--- src/rtl/vend_pkg.sv ---
// Shared types and helpers for the vending-machine transaction controller:
// FSM state encoding and coin-code decoding.
package vend_pkg;

  typedef enum logic [1:0] {
    ST_IDLE     = 2'd0,
    ST_CREDIT   = 2'd1,
    ST_DISPENSE = 2'd2,
    ST_CHANGE   = 2'd3
  } state_t;

  localparam logic [1:0] COIN_5   = 2'b00;
  localparam logic [1:0] COIN_10  = 2'b01;
  localparam logic [1:0] COIN_25  = 2'b10;
  localparam logic [1:0] COIN_100 = 2'b11;

  function automatic logic [7:0] coin_cents(input logic [1:0] code);
    logic [7:0] cents;
    unique case (code)
      COIN_5:   cents = 8'd5;
      COIN_10:  cents = 8'd10;
      COIN_25:  cents = 8'd25;
      COIN_100: cents = 8'd100;
      default:  cents = 8'd0;
    endcase
    return cents;
  endfunction

endpackage

--- src/rtl/vend_select_ctrl_if.sv ---
// Front-panel / decoder bundle of the vending controller. The master side is the
// coin/selection front end; the slave side is the controller itself.
interface vend_select_ctrl_if;
  logic       coin_valid;
  logic [1:0] coin_value;
  logic       sel_valid;
  logic [2:0] sel_slot;
  logic       cancel;
  logic [7:0] slot_empty;

  logic [2:0] dispense_sel;
  logic       dispense_en;
  logic [7:0] credit;
  logic       change_valid;
  logic [7:0] change_amount;
  logic       coin_reject;
  logic       err_funds;
  logic       err_soldout;
  logic       busy;

  modport master (
    output coin_valid, coin_value, sel_valid, sel_slot, cancel, slot_empty,
    input  dispense_sel, dispense_en, credit, change_valid, change_amount,
           coin_reject, err_funds, err_soldout, busy
  );

  modport slave (
    input  coin_valid, coin_value, sel_valid, sel_slot, cancel, slot_empty,
    output dispense_sel, dispense_en, credit, change_valid, change_amount,
           coin_reject, err_funds, err_soldout, busy
  );
endinterface

--- src/rtl/vend_dispense_timer.sv ---
// Dispense-enable timer: o_active is a registered level held for exactly
// DISPENSE_CYCLES cycles after i_start; o_done flags its final cycle.
module vend_dispense_timer #(
  parameter int unsigned DISPENSE_CYCLES = 4
) (
  input  logic clk,
  input  logic rst,
  input  logic i_start,
  output logic o_active,
  output logic o_done
);

  localparam int unsigned CW = (DISPENSE_CYCLES > 1) ? $clog2(DISPENSE_CYCLES) : 1;
  // Counts the remaining active cycles minus one, so zero marks the last one.
  localparam logic [CW-1:0] LOAD = CW'(DISPENSE_CYCLES - 1);

  logic [CW-1:0] r_count;
  logic          r_active;

  always_ff @(posedge clk or posedge rst) begin
    if (rst) begin
      r_count  <= '0;
      r_active <= 1'b0;
    end else if (i_start) begin
      r_count  <= LOAD;
      r_active <= 1'b1;
    end else if (r_active) begin
      if (r_count == '0) r_active <= 1'b0;
      else               r_count  <= r_count - CW'(1);
    end
  end

  assign o_active = r_active;
  assign o_done   = r_active && (r_count == '0);

endmodule

--- src/rtl/vend_select_ctrl.sv ---
// Vending transaction controller: accumulates credit, validates selections,
// drives the dispense decoder and pays change / cancellation refunds.
module vend_select_ctrl
  import vend_pkg::*;
#(
  parameter int unsigned PRICE           = 75,
  parameter int unsigned MAX_CREDIT      = 200,
  parameter int unsigned DISPENSE_CYCLES = 4
) (
  input logic               clk,
  input logic               rst,
  vend_select_ctrl_if.slave bus
);

  localparam logic [7:0] PRICE_C = 8'(PRICE);
  localparam logic [8:0] MAX_C   = 9'(MAX_CREDIT);

  state_t     r_state, w_state_nxt;
  logic [7:0] r_credit, w_credit_nxt;
  logic [2:0] r_dispense_sel, w_dispense_sel_nxt;
  logic       r_change_valid, w_change_valid_nxt;
  logic [7:0] r_change_amount, w_change_amount_nxt;
  logic       r_coin_reject, w_coin_reject_nxt;
  logic       r_err_funds, w_err_funds_nxt;
  logic       r_err_soldout, w_err_soldout_nxt;
  logic       r_busy, w_busy_nxt;
  logic       w_timer_start, w_timer_active, w_timer_done;
  logic [8:0] w_coin_sum;

  vend_dispense_timer #(.DISPENSE_CYCLES(DISPENSE_CYCLES)) u_timer (
    .clk      (clk),
    .rst      (rst),
    .i_start  (w_timer_start),
    .o_active (w_timer_active),
    .o_done   (w_timer_done)
  );

  assign w_coin_sum = {1'b0, r_credit} + {1'b0, coin_cents(bus.coin_value)};

  always_comb begin
    // NOTE: every signal gets a default before the case so no path leaves it
    // unassigned; otherwise synthesis would infer a latch to hold it.
    w_state_nxt         = r_state;
    w_credit_nxt        = r_credit;
    w_dispense_sel_nxt  = r_dispense_sel;
    w_change_valid_nxt  = 1'b0;
    w_change_amount_nxt = 8'd0;
    w_coin_reject_nxt   = 1'b0;
    w_err_funds_nxt     = 1'b0;
    w_err_soldout_nxt   = 1'b0;
    w_timer_start       = 1'b0;

    unique case (r_state)
      ST_IDLE, ST_CREDIT: begin
        // Priority cancel > coin > selection; a lower-priority selection is dropped silently.
        if (bus.cancel) begin
          w_coin_reject_nxt = bus.coin_valid;
          if (r_state == ST_CREDIT) begin
            w_change_valid_nxt  = 1'b1;
            w_change_amount_nxt = r_credit;
            w_credit_nxt        = 8'd0;
            w_state_nxt         = ST_CHANGE;
          end
        end else if (bus.coin_valid) begin
          if (w_coin_sum <= MAX_C) begin
            w_credit_nxt = w_coin_sum[7:0];
            w_state_nxt  = ST_CREDIT;
          end else begin
            w_coin_reject_nxt = 1'b1;
          end
        end else if (bus.sel_valid) begin
          if (bus.slot_empty[bus.sel_slot]) begin
            w_err_soldout_nxt = 1'b1;
          end else if (r_credit < PRICE_C) begin
            w_err_funds_nxt = 1'b1;
          end else begin
            w_dispense_sel_nxt = bus.sel_slot;
            w_credit_nxt       = r_credit - PRICE_C;
            w_timer_start      = 1'b1;
            w_state_nxt        = ST_DISPENSE;
          end
        end
      end

      ST_DISPENSE: begin
        w_coin_reject_nxt = bus.coin_valid;
        if (w_timer_done) begin
          w_dispense_sel_nxt = 3'd0;
          if (r_credit != 8'd0) begin
            w_change_valid_nxt  = 1'b1;
            w_change_amount_nxt = r_credit;
            w_credit_nxt        = 8'd0;
            w_state_nxt         = ST_CHANGE;
          end else begin
            w_state_nxt = ST_IDLE;
          end
        end
      end

      ST_CHANGE: begin
        w_coin_reject_nxt = bus.coin_valid;
        w_state_nxt       = ST_IDLE;
      end

      default: w_state_nxt = ST_IDLE;
    endcase

    w_busy_nxt = (w_state_nxt == ST_DISPENSE) || (w_state_nxt == ST_CHANGE);
  end

  // NOTE: sequential state uses non-blocking assignments so every register
  // samples the pre-edge values, independent of statement order.
  always_ff @(posedge clk or posedge rst) begin
    if (rst) begin
      r_state         <= ST_IDLE;
      r_credit        <= 8'd0;
      r_dispense_sel  <= 3'd0;
      r_change_valid  <= 1'b0;
      r_change_amount <= 8'd0;
      r_coin_reject   <= 1'b0;
      r_err_funds     <= 1'b0;
      r_err_soldout   <= 1'b0;
      r_busy          <= 1'b0;
    end else begin
      r_state         <= w_state_nxt;
      r_credit        <= w_credit_nxt;
      r_dispense_sel  <= w_dispense_sel_nxt;
      r_change_valid  <= w_change_valid_nxt;
      r_change_amount <= w_change_amount_nxt;
      r_coin_reject   <= w_coin_reject_nxt;
      r_err_funds     <= w_err_funds_nxt;
      r_err_soldout   <= w_err_soldout_nxt;
      r_busy          <= w_busy_nxt;
    end
  end

  assign bus.dispense_sel  = r_dispense_sel;
  assign bus.dispense_en   = w_timer_active;
  assign bus.credit        = r_credit;
  assign bus.change_valid  = r_change_valid;
  assign bus.change_amount = r_change_amount;
  assign bus.coin_reject   = r_coin_reject;
  assign bus.err_funds     = r_err_funds;
  assign bus.err_soldout   = r_err_soldout;
  assign bus.busy          = r_busy;

endmodule

--- src/flat_wrapper.sv ---
// flat-port wrapper written by rule: the top's interface ports become plain ports
module vend_select_ctrl_flat import vend_pkg::*;
#(
  parameter int unsigned PRICE           = 75,
  parameter int unsigned MAX_CREDIT      = 200,
  parameter int unsigned DISPENSE_CYCLES = 4
)
  (clk, rst, bus_coin_valid, bus_coin_value, bus_sel_valid, bus_sel_slot, bus_cancel, bus_slot_empty, bus_dispense_sel, bus_dispense_en, bus_credit, bus_change_valid, bus_change_amount, bus_coin_reject, bus_err_funds, bus_err_soldout, bus_busy);
  vend_select_ctrl_if bus_i ();
  input logic clk;
  input logic rst;
  input wire logic [$bits(bus_i.coin_valid)-1:0] bus_coin_valid;
  input wire logic [$bits(bus_i.coin_value)-1:0] bus_coin_value;
  input wire logic [$bits(bus_i.sel_valid)-1:0] bus_sel_valid;
  input wire logic [$bits(bus_i.sel_slot)-1:0] bus_sel_slot;
  input wire logic [$bits(bus_i.cancel)-1:0] bus_cancel;
  input wire logic [$bits(bus_i.slot_empty)-1:0] bus_slot_empty;
  output wire logic [$bits(bus_i.dispense_sel)-1:0] bus_dispense_sel;
  output wire logic [$bits(bus_i.dispense_en)-1:0] bus_dispense_en;
  output wire logic [$bits(bus_i.credit)-1:0] bus_credit;
  output wire logic [$bits(bus_i.change_valid)-1:0] bus_change_valid;
  output wire logic [$bits(bus_i.change_amount)-1:0] bus_change_amount;
  output wire logic [$bits(bus_i.coin_reject)-1:0] bus_coin_reject;
  output wire logic [$bits(bus_i.err_funds)-1:0] bus_err_funds;
  output wire logic [$bits(bus_i.err_soldout)-1:0] bus_err_soldout;
  output wire logic [$bits(bus_i.busy)-1:0] bus_busy;
  assign bus_i.coin_valid = bus_coin_valid;
  assign bus_i.coin_value = bus_coin_value;
  assign bus_i.sel_valid = bus_sel_valid;
  assign bus_i.sel_slot = bus_sel_slot;
  assign bus_i.cancel = bus_cancel;
  assign bus_i.slot_empty = bus_slot_empty;
  assign bus_dispense_sel = bus_i.dispense_sel;
  assign bus_dispense_en = bus_i.dispense_en;
  assign bus_credit = bus_i.credit;
  assign bus_change_valid = bus_i.change_valid;
  assign bus_change_amount = bus_i.change_amount;
  assign bus_coin_reject = bus_i.coin_reject;
  assign bus_err_funds = bus_i.err_funds;
  assign bus_err_soldout = bus_i.err_soldout;
  assign bus_busy = bus_i.busy;
  vend_select_ctrl #(.PRICE(PRICE), .MAX_CREDIT(MAX_CREDIT), .DISPENSE_CYCLES(DISPENSE_CYCLES)) u_core (.clk(clk), .rst(rst), .bus(bus_i));
endmodule
--- config.mk ---
export PLATFORM = asap7
export DESIGN_NAME = vend_select_ctrl_flat
export DESIGN_NICKNAME = d
export VERILOG_FILES = /design/src/rtl/vend_pkg.sv /design/src/rtl/vend_select_ctrl_if.sv /design/src/rtl/vend_dispense_timer.sv /design/src/rtl/vend_select_ctrl.sv /design/src/flat_wrapper.sv
export SDC_FILE = /design/constraint.sdc
export NUM_CORES = 1
export LEC_CHECK = 0
export BUFFER_PORTS_ARGS = -buffer_cell BUFx2_ASAP7_75t_R
export CAP_MARGIN = 20
export CORE_MARGIN = 1.2
export CORE_UTILIZATION = 54
export CORNER = BC
export DETAILED_ROUTE_END_ITERATION = 10
export GPL_TIMING_DRIVEN = 0
export PLACE_DENSITY_LB_ADDON = 0.1
export SLEW_MARGIN = 20
export SYNTH_ARGS = -nofsm -noshare
export SYNTH_HDL_FRONTEND = slang
export SYNTH_SLANG_ARGS = --single-unit
--- constraint.sdc ---
# times in ps, capacitances in fF
create_clock -name clk -period 400 [get_ports clk]
set_clock_uncertainty 15 [all_clocks]
set_input_delay 80 -clock clk [delete_from_list [all_inputs] [get_ports clk]]
set_output_delay 80 -clock clk [all_outputs]
set_load 5 [all_outputs]
Word-level counts from Yosys, hierarchy flattened
Cells that the tools add are included.
{"block": "totals", "register_bits": 29, "input_bits": 18, "output_inout_bits": 25}
{"block": "classes", "add_sub_neg": 3, "magnitude_cmp": 3, "eq_ne": 21, "n_mux": 67, "reduce_logical": 13}
{"cell": "$mux 8", "n": 13}
{"cell": "$pmux 8 s2", "n": 2}
{"cell": "$pmux 8 s4", "n": 1}
{"cell": "$mux 1", "n": 28}
{"cell": "$mux 2", "n": 12}
{"cell": "$mux 3", "n": 6}
{"cell": "$ne 2x2->1 const B", "n": 7}
{"cell": "$eq 2x2->1 const B", "n": 6}
{"cell": "$ne 4x4->1 const B", "n": 3}
{"cell": "$add 8x8->9", "n": 1}
{"cell": "$le 9x8->1 const B", "n": 1}
{"cell": "$lt 8x7->1 const B", "n": 1}
{"cell": "$reduce_and 8->1", "n": 1}
{"cell": "$reduce_bool 8->1", "n": 1}
{"cell": "$sub 8x7->8 const B", "n": 1}
{"cell": "$reduce_and 7->1", "n": 1}
{"cell": "$logic_not 2->1", "n": 3}
{"cell": "$pmux 2 s3", "n": 1}
{"cell": "$pmux 3 s2", "n": 1}
{"cell": "$eq 2x1->1 const B", "n": 2}
{"cell": "$lt 3x4->1 const B", "n": 1}
{"cell": "$ne 4x3->1 const B", "n": 1}
{"cell": "$pmux 1 s2", "n": 2}
{"cell": "$reduce_bool 2->1", "n": 2}
{"cell": "other kinds (8)", "n": 9}

Logic depth before layout (Yosys ltp)
Gate-level depths: netlist of run 1.
{"block": "logic_depth", "word_depth": 10, "depth_mapped": 12}

By module
From an unflattened synthesis of run 1, not the netlist that was laid out.
{"block": "unflattened", "hier_cells": 234, "hier_area_um2": 29.145}
{"mod": "vend_select_ctrl", "instances": 1, "cells_each": 219, "area_per_inst_um2": 27.031, "seq_area_each_um2": 9.477}
{"mod": "vend_dispense_timer", "instances": 1, "cells_each": 15, "area_per_inst_um2": 2.114, "seq_area_each_um2": 1.137}

Worst setup path before layout of run 1
No wires, ideal clock.
{"block": "synth_timing", "kind": "input-to-reg", "startpoint": "input bus_coin_value[0]", "endpoint": "register u_core.r_credit[5], in the netlist u_core.bus.credit[5]", "arrival_time_ps": 314.5, "required_time_ps": 369.8, "path_slack_ps": 55.3, "cell_stages": 10, "n_path_buf": 0, "path_cell_list": "NAND2x1 OA211x2 FAx1 XOR2x2 XNOR2x2 OAI21x1 OA21x2 AOI221x1 OR4x1 OAI21x1"}
{"block": "synth_between", "elab_chain_len": 7}
{"element": "start, declared", "line": "flat_wrapper.sv:13", "rtl": "input wire logic [$bits(bus_i.coin_value)-1:0] bus_coin_value;"}
{"element": "$eq 2x2->1, or another cell as far along", "line": "vend_pkg.sv:19", "rtl": "unique case (code)"}
{"element": "$pmux 8 s4 *", "line": "vend_pkg.sv:19"}
{"element": "$add 8x8->9 *", "line": "vend_select_ctrl.sv:38", "rtl": "assign w_coin_sum = {1'b0, r_credit} + {1'b0, coin_cents(bus.coin_value)};"}
{"element": "branches (longest 4 deep; another with $le 9x8->1)"}
{"element": "end signal, assigned", "line": "vend_select_ctrl.sv:126", "rtl": "r_credit <= w_credit_nxt;"}
{"element": "end, declared", "line": "vend_select_ctrl.sv:19", "rtl": "logic [7:0] r_credit, w_credit_nxt;"}
Mark *: on every way between the ends. The select of a mux whose other input is x is not followed.
A chain may end at the register's enable or synchronous reset.

Final worst setup path of run 1
{"block": "layout_timing", "startpoint": "input bus_coin_value[1]", "endpoint": "register u_core.r_credit[4], in the netlist u_core.bus.credit[4]"}
The elaborated chain is that of the path after synthesis.

==> metrics.md, run 1 <==
| Metric | Value |
|---|---|
| Setup violations, final | 0 |
| WP data required | 410 ps |
| Crit Path Category | primary input to flip-flop |
| Starting Density | 57.07% |
| Largest net degree at the start of global routing | 29 |
| Worst path bufs/invs | 1 |
| Class of the worst hold path | flip-flop to flip-flop |
| Clk slew on worst S/H paths | 37 ps |
| WL/cell | 1.658 um |
| Sequential Area | 10.61 um^2 |
| Most area-consuming cells after synthesis | DFFASRHQNx1, AO21x1, INVx1 |
| Post-CTS setup buffers | 0 |
| Final Hold Fails | 0 |
| Ratio of cells with drive above 1 in the final layout | 38.84% |
| Die X-Extent | 10.31 um |
| Endpoint type of the worst setup path | flip-flop |
| Yosys top cell area share | 31.42% |
| Num Clock Sinks | 28 |
| Fmax | 2870 MHz |
| Clock Latency Late Sink | 40 ps |
| Number of buffers created by CTS | 3 |
| Antenna viol nets, final | 0 |
| RSZ-0062 raised after global routing | false |
| First-pass GRT wire length | 1.097 mm |
| Placed cell count | 397 |
| Rows | 28 |
| WL final | 665 um |
| TNS Setup | 0 ps |
| Number of H-tree levels | 1 |
| Final period utilization | 87.11% |
| Worst-Margin Slew | 169.7 ps |
| Crit-path cells | BUFx2, NAND2x1, OA211x2, FAx1, XOR2x2, XNOR2x2, OAI21x1, OA21x2, AOI221x1, NOR2x2, AO32x1 |
| Crit-path max cell delay | 44 ps |
| Fillers | 360 |
| Vias | 2635 |
| Worst hold margin | 33.58 ps |
| CP top delay family | compound AO/OA/AOI/OAI gates |
| Non-Filler Instances | 401 |
| Synth Instances | 273 |
| Count leader, synth | INVx1 |
| Final HPWL DP | 524.4 um |
| Leading area contributor after synthesis | DFFASRHQNx1 |
| N_diodes | 0 |
| DR iter-0 viols | 52 |
| Die Y | 10.31 um |
| CP max-delay cell | AOI221x1 |
| Post-synthesis sequential area ratio | 31.42% |
| WP data arrival | 358 ps |
| Buffers added on ports | 41 |
| Total of max-cap violations | 0 |
| TritonCTS clock tree | done |
| Status | finished clean |
| Max Root-Sink Buffers | 2 |
| Total gr overflow | 0 |
| Fin area | 39.88 um^2 |
| Core Box Area | 59.19 um^2 |
| Pwr dens | 17550 nW/um^2 |
| Via density | 6.571 |
| Top cells by count, synth | INVx1, DFFASRHQNx1, AO21x1 |
| Synth warn | 1 |
| Syn avg cell area | 0.1237 um^2 |
| DR WL M4 | 54 um |
| Synth async-reset ratio | 100.0% |
| CTS resizes | 0 |
| # DRC | 0 |
| Vias in the first global route | 2378 |
| Fin nets | 365 |
| I/O Pins | 43 |
| Die Area | 106.3 um^2 |
| DR WL M3 | 331 um |
| DP Area | 39.58 um^2 |
| Peak VDD IR | 3479 uV |
| CTS Hold Bufs | 0 |
| Wl on M2 | 260 um |
| Synthesis-stage register bit count | 28 |
| Area delta synth->final | 18.04% |
| 1st-pass router iterations | 3 |
| Minimum clock period | 348.5 ps |
| Core Util, Final | 67.36% |
| Mapped Area | 33.78 um^2 |
| CTS root buf | BUFx2 |
| Startpoint types | primary input |
| Slew HR | 46.97% |
| Count of final max-slew check failures | 0 |
| Worst-path fanout max | 8 |
| GRT Total Usage | 7.593% |
| Unique cell type count in the Yosys netlist | 45 |
| Most used DFF post-synth | DFFASRHQNx1 |
| Area of the multi-input gates | 19.26 um^2 |
| RePlAce Congestion | 0.5323 |
| Pleak | 22.36 nW |
where the power goes:
group / switching [mW] / internal (mW) / total, mW
Sequential: 0.0225 / 0.132 / 0.155
Clock: 0.0333 / 0.0119 / 0.0452
Combinational: 0.272 / 0.227 / 0.500
Total: 0.328 / 0.372 / 0.700
metal layers:
layer	GRT usage, %	share of wire (%)	up-vias
M1	-	-	1028
M2	17.33	39	1446
M3	15.34	50	142
M4	1.897	8.1	19
M5	2.159	2.7	0
M6	0	0	0
M7	0	0	-
flip-flops by register name (all words and copies together) (netlist names):
register	cells
u_core.bus.err_funds	1
u_core.u_timer.r_count	2
u_core.bus.err_soldout	1
u_core.bus.busy	1
u_core.bus.credit	8
u_core.r_state	1
u_core.bus.coin_reject	1
u_core.u_timer.o_active	1
u_core.bus.change_amount	8
u_core.bus.dispense_sel	3
u_core.bus.change_valid	1
tightest hold or removal path, stage by stage (launching register included):
cell and delay (ps):
DFFASRHQNx1 42, INVx1 7, AO21x1 16
per-stage QoR:
| step | total power [mW] | worst slack [ps] |
|---|---|---|
| after floorplan | 0.5838 | 55.31 |
| after global placement | 0.6515 | 16.51 |
| after detailed placement | 0.6554 | 16.00 |
| after CTS | 0.6990 | 56.32 |
| after global routing | 0.7249 | 43.61 |
| final | 0.6997 | 51.55 |
worst paths after layout:
check,startpoint,end,slack (ps),cells past startpoint
worst max-delay path,bus_coin_value[1],u_core.bus.credit[4],52,11
worst min-delay path,u_core.bus.dispense_sel[0],u_core.bus.dispense_sel[0],34,2
worst max register to register,u_core.bus.credit[1],u_core.bus.credit[4],52,11
worst min register to register,u_core.bus.dispense_sel[0],u_core.bus.dispense_sel[0],34,2
max in group asynchronous,rst,u_core.bus.credit[4],278,2
min in group asynchronous,rst,u_core.bus.change_amount[7],64,2
cell families (layout without fill, tap and decap cells):
logic type | after synthesis | count (layout) | share of synthesized area (%)
AND/OR/NAND/NOR | 98 | 98 | 27.32
AO/OA/AOI/OAI | 72 | 72 | 23.44
buffers and inverters | 61 | 106 | 11.44
flip-flops | 28 | 28 | 31.42
XOR/XNOR | 11 | 11 | 5.265
adder cells (fa/ha/maj) | 2 | 2 | 0.9927
other | 1 | 28 | 0.1295
cell usage in the layout, fill, tap and decap left out, types with 3 or more instances in the layout:
cell type	n
OAI21x1	8
OA21x2	16
INVx1	42
AND4x1	4
AO21x1	22
OR4x1	4
AO32x1	3
BUFx2	48
AND2x2	10
TIEHIx1	28
INVx3	3
OR3x1	16
BUFx6f	5
NOR2x1	15
OR3x2	3
AND3x1	11
OA211x2	14
NAND2x1	19
XNOR2x2	8
OR2x2	6
DFFASRHQNx1	28
final cells by class:
type                            count  share of cell area, %
Clock inverter                      1                 0.1828
Timing Repair Buffer               41                  7.495
Multi-Input combinational cell    183                  48.30
Tie cell                           28                  3.071
Sequential cell                    28                  26.62
Buffer                             15                  4.424
Clock buffer                        3                 0.5484
Inverter                           46                  5.265
Tap cell                           56                  4.095
No activity file was read; power rests on OpenSTA's default activity.
==> inputs of run 2 (changes only) <==
BUFFER_PORTS_ARGS = default   (was -buffer_cell BUFx2_ASAP7_75t_R)
CELL_PAD_IN_SITES_DETAIL_PLACEMENT = 1   (was default)
CELL_PAD_IN_SITES_GLOBAL_PLACEMENT = 1   (was default)
CORE_UTILIZATION = 49   (was 54)
DONT_BUFFER_PORTS = 1   (was default)
HOLD_SLACK_MARGIN = 8.0   (was default)
==> metrics.md, run 2 (synthesis gave the netlist of run 1 again) <==
| Metric | Value |
|---|---|
| CP top delay family | compound AO/OA/AOI/OAI gates (unchanged) |
| Worst-path fanout max | 9 (was 8) |
| Area delta synth->final | 9.840% (was 18.04%) |
| Vias in the first global route | 2319 (was 2378) |
| Clk slew on worst S/H paths | 34 ps (was 37 ps) |
| Minimum clock period | 368.8 ps (was 348.5 ps) |
| Setup violations, final | 0 (unchanged) |
| CP max-delay cell | DFFASRHQNx1 (was AOI221x1) |
| Final HPWL DP | 550.5 um (was 524.4 um) |
| WP data arrival | 378 ps (was 358 ps) |
| Die Area | 114.6 um^2 (was 106.3 um^2) |
| Switching Fraction | 47.10% (was 46.88%) |
| Class of the worst hold path | primary input to flip-flop (was flip-flop to flip-flop) |
| Fmax | 2711 MHz (was 2870 MHz) |
| Worst-Margin Slew | 169.9 ps (was 169.7 ps) |
| Worst r2r dst | u_core.bus.credit[7] (was u_core.bus.credit[4]) |
| Die X-Extent | 10.70 um (was 10.31 um) |
| N_diodes | 0 (unchanged) |
| CTS Hold Bufs | 0 (unchanged) |
| DR iter-0 viols | 29 (was 52) |
| Status | finished clean (unchanged) |
| Core Box Area | 66.48 um^2 (was 59.19 um^2) |
| Min-delay src | bus_sel_slot[1] (was u_core.bus.dispense_sel[0]) |
| Power Internal | 0.3567 mW (was 0.3716 mW) |
| Slew HR | 46.90% (was 46.97%) |
| Total gr overflow | 0 (unchanged) |
| Commonest non-fill, non-tap cells in the layout | INVx1, DFFASRHQNx1, TIEHIx1 (was BUFx2, INVx1, DFFASRHQNx1, TIEHIx1, AO21x1) |
| Final Hold Fails | 0 (unchanged) |
| Rows | 30 (was 28) |
| TNS Setup | 0 ps (unchanged) |
| Sw Pwr | 0.3176 mW (was 0.3280 mW) |
| TritonCTS clock tree | done (unchanged) |
| Crit Path Category | flip-flop to flip-flop (was primary input to flip-flop) |
| Sequential share of power | 22.9% (was 22.1%) |
| GRT M3 Usage | 15.28% (was 15.34%) |
| WP data required | 409 ps (was 410 ps) |
| Worst r2r src | u_core.bus.credit[1] (unchanged) |
| # DRC | 0 (unchanged) |
| Count of final max-slew check failures | 0 (unchanged) |
| Num Clock Sinks | 28 (unchanged) |
| Antenna viol nets, final | 0 (unchanged) |
| RSZ-0062 raised after global routing | false (unchanged) |
| Endpoint type of the worst setup path | flip-flop (unchanged) |
| Total of max-cap violations | 0 (unchanged) |
| CTS resizes | 0 (unchanged) |
| Commonest non-fill, non-tap cell in the layout | INVx1 (was BUFx2) |
| Post-CTS setup buffers | 0 (unchanged) |
| Hold EP | u_core.bus.dispense_sel[1] (was u_core.bus.dispense_sel[0]) |
| WL final | 694 um (was 665 um) |
| Vias | 2413 (was 2635) |
| Die Y | 10.70 um (was 10.31 um) |
| Pleak | 20.40 nW (was 22.36 nW) |
| Number of H-tree levels | 1 (unchanged) |
| Clock Latency Late Sink | 39 ps (was 40 ps) |
| Buffers added on ports | 0 (was 41) |
| Max Root-Sink Buffers | 2 (unchanged) |
| M2 Use GR | 17.08% (was 17.33%) |
| Peak VDD IR | 2799 uV (was 3479 uV) |
| Via density | 6.629 (was 6.571) |
| RePlAce Congestion | 0.5324 (was 0.5323) |
| Comb pwr share | 69.3% (was 71.4%) |
| PnR Total Power | 0.6744 mW (was 0.6997 mW) |
| First-pass GRT wire length | 1.112 mm (was 1.097 mm) |
| GRT Total Usage | 7.607% (was 7.593%) |
| Busiest grt layer | M2 (unchanged) |
| 1st-pass router iterations | 4 (was 3) |
| Pwr dens | 18170 nW/um^2 (was 17550 nW/um^2) |
| Ratio of cells with drive above 1 in the final layout | 30.59% (was 38.84%) |
| Starting Density | 50.81% (was 57.07%) |
| Clk network pwr share | 7.7% (was 6.5%) |
| WL/cell | 1.907 um (was 1.658 um) |
| Fin nets | 324 (was 365) |
| Startpoint types | flip-flop (was primary input) |
| Worst path bufs/invs | 2 (was 1) |
| Largest net degree at the start of global routing | 29 (unchanged) |
| Final period utilization | 92.20% (was 87.11%) |
| Crit-path cells | BUFx8, INVx1, OA211x2, FAx1, XOR2x2, XNOR2x2, OAI21x1, OA21x2, AOI221x1, NOR2x2, AO32x1 (was BUFx2, NAND2x1, OA211x2, FAx1, XOR2x2, XNOR2x2, OAI21x1, OA21x2, AOI221x1, NOR2x2, AO32x1) |
| CTS root buf | BUFx2 (unchanged) |
| Crit-path max cell delay | 45 ps (was 44 ps) |
| Reg2Reg Depth | 11 (unchanged) |
| Worst Hold Depth | 2 (unchanged) |
| GR Util M4 | 2.511% (was 1.897%) |
| Fillers | 510 (was 360) |
| Reg2reg setup slack | 31 ps (was 52 ps) |
| Number of buffers created by CTS | 3 (unchanged) |
| I/O Pins | 43 (unchanged) |
## run 2: cell types whose count changed in the layout (fill, tap and decap cells not counted), sizes merged
cell and delta:
BUF -40, INV -1
## run 2: worst register-to-register path, stage delays in order (launching register included)
cell and delay, ps:
DFFASRHQNx1 45, BUFx8 22, INVx1 26, OA211x2 42
FAx1 26, XOR2x2 34, XNOR2x2 27, OAI21x1 6
OA21x2 20, AOI221x1 45, NOR2x2 26, AO32x1 22
## run 2: how the worst max path moves through the flow
stage	start	to	slack, ps	cells after the start
3_5_place_dp	bus_coin_value[0]	u_core.bus.credit[5]	35	10
5_1_grt	u_core.bus.credit[1]	u_core.bus.credit[7]	22	11
2_1_floorplan	bus_coin_value[0]	u_core.bus.credit[5]	55	10
3_3_place_gp	bus_coin_value[0]	u_core.bus.credit[4]	35	10
4_1_cts	u_core.bus.credit[1]	u_core.bus.credit[7]	32	11
6_report	u_core.bus.credit[1]	u_core.bus.credit[7]	31	11
## run 2: layer usage
metal  part of all wire [%]  wire length (um)
M7                        0                 0
M6                        0                 0
M5                      3.9                27
M4                      9.7                67
M3                       48               332
M2                       38               267
## run 2: power groups by stage
stage	registers (mW)	logic (mW)	clock network, mW
floorplan	0.155	0.429	0
global placement	0.157	0.465	0
detailed placement	0.157	0.468	0
CTS	0.155	0.469	0.0538
global route	0.157	0.488	0.0561
finish	0.155	0.468	0.0521
## run 2: through the flow
step	hold slack (ps)	cell area, um^2	cells	utilization [%]	setup slack (ps)
after floorplan	34.83	34.96	300	-	55.31
after detailed placement	38.28	36.71	360	55.22	35.22
after global placement	37.78	36.71	360	55.22	34.54
after CTS	30.38	37.11	364	55.81	32.46
after global routing	27.56	37.11	364	55.81	21.76
final	30.91	37.11	364	55.81	31.20
## run 2: final cells by class
cell class | count | area, um^2 | area share, %
Sequential cell | 28 | 10.61 | 28.61
Inverter | 46 | 2.100 | 5.658
Tap cell | 60 | 1.750 | 4.715
Tie cell | 28 | 1.225 | 3.301
Clock buffer | 4 | 0.3937 | 1.061
Buffer | 15 | 1.764 | 4.754
Multi-Input combinational cell | 183 | 19.26 | 51.91
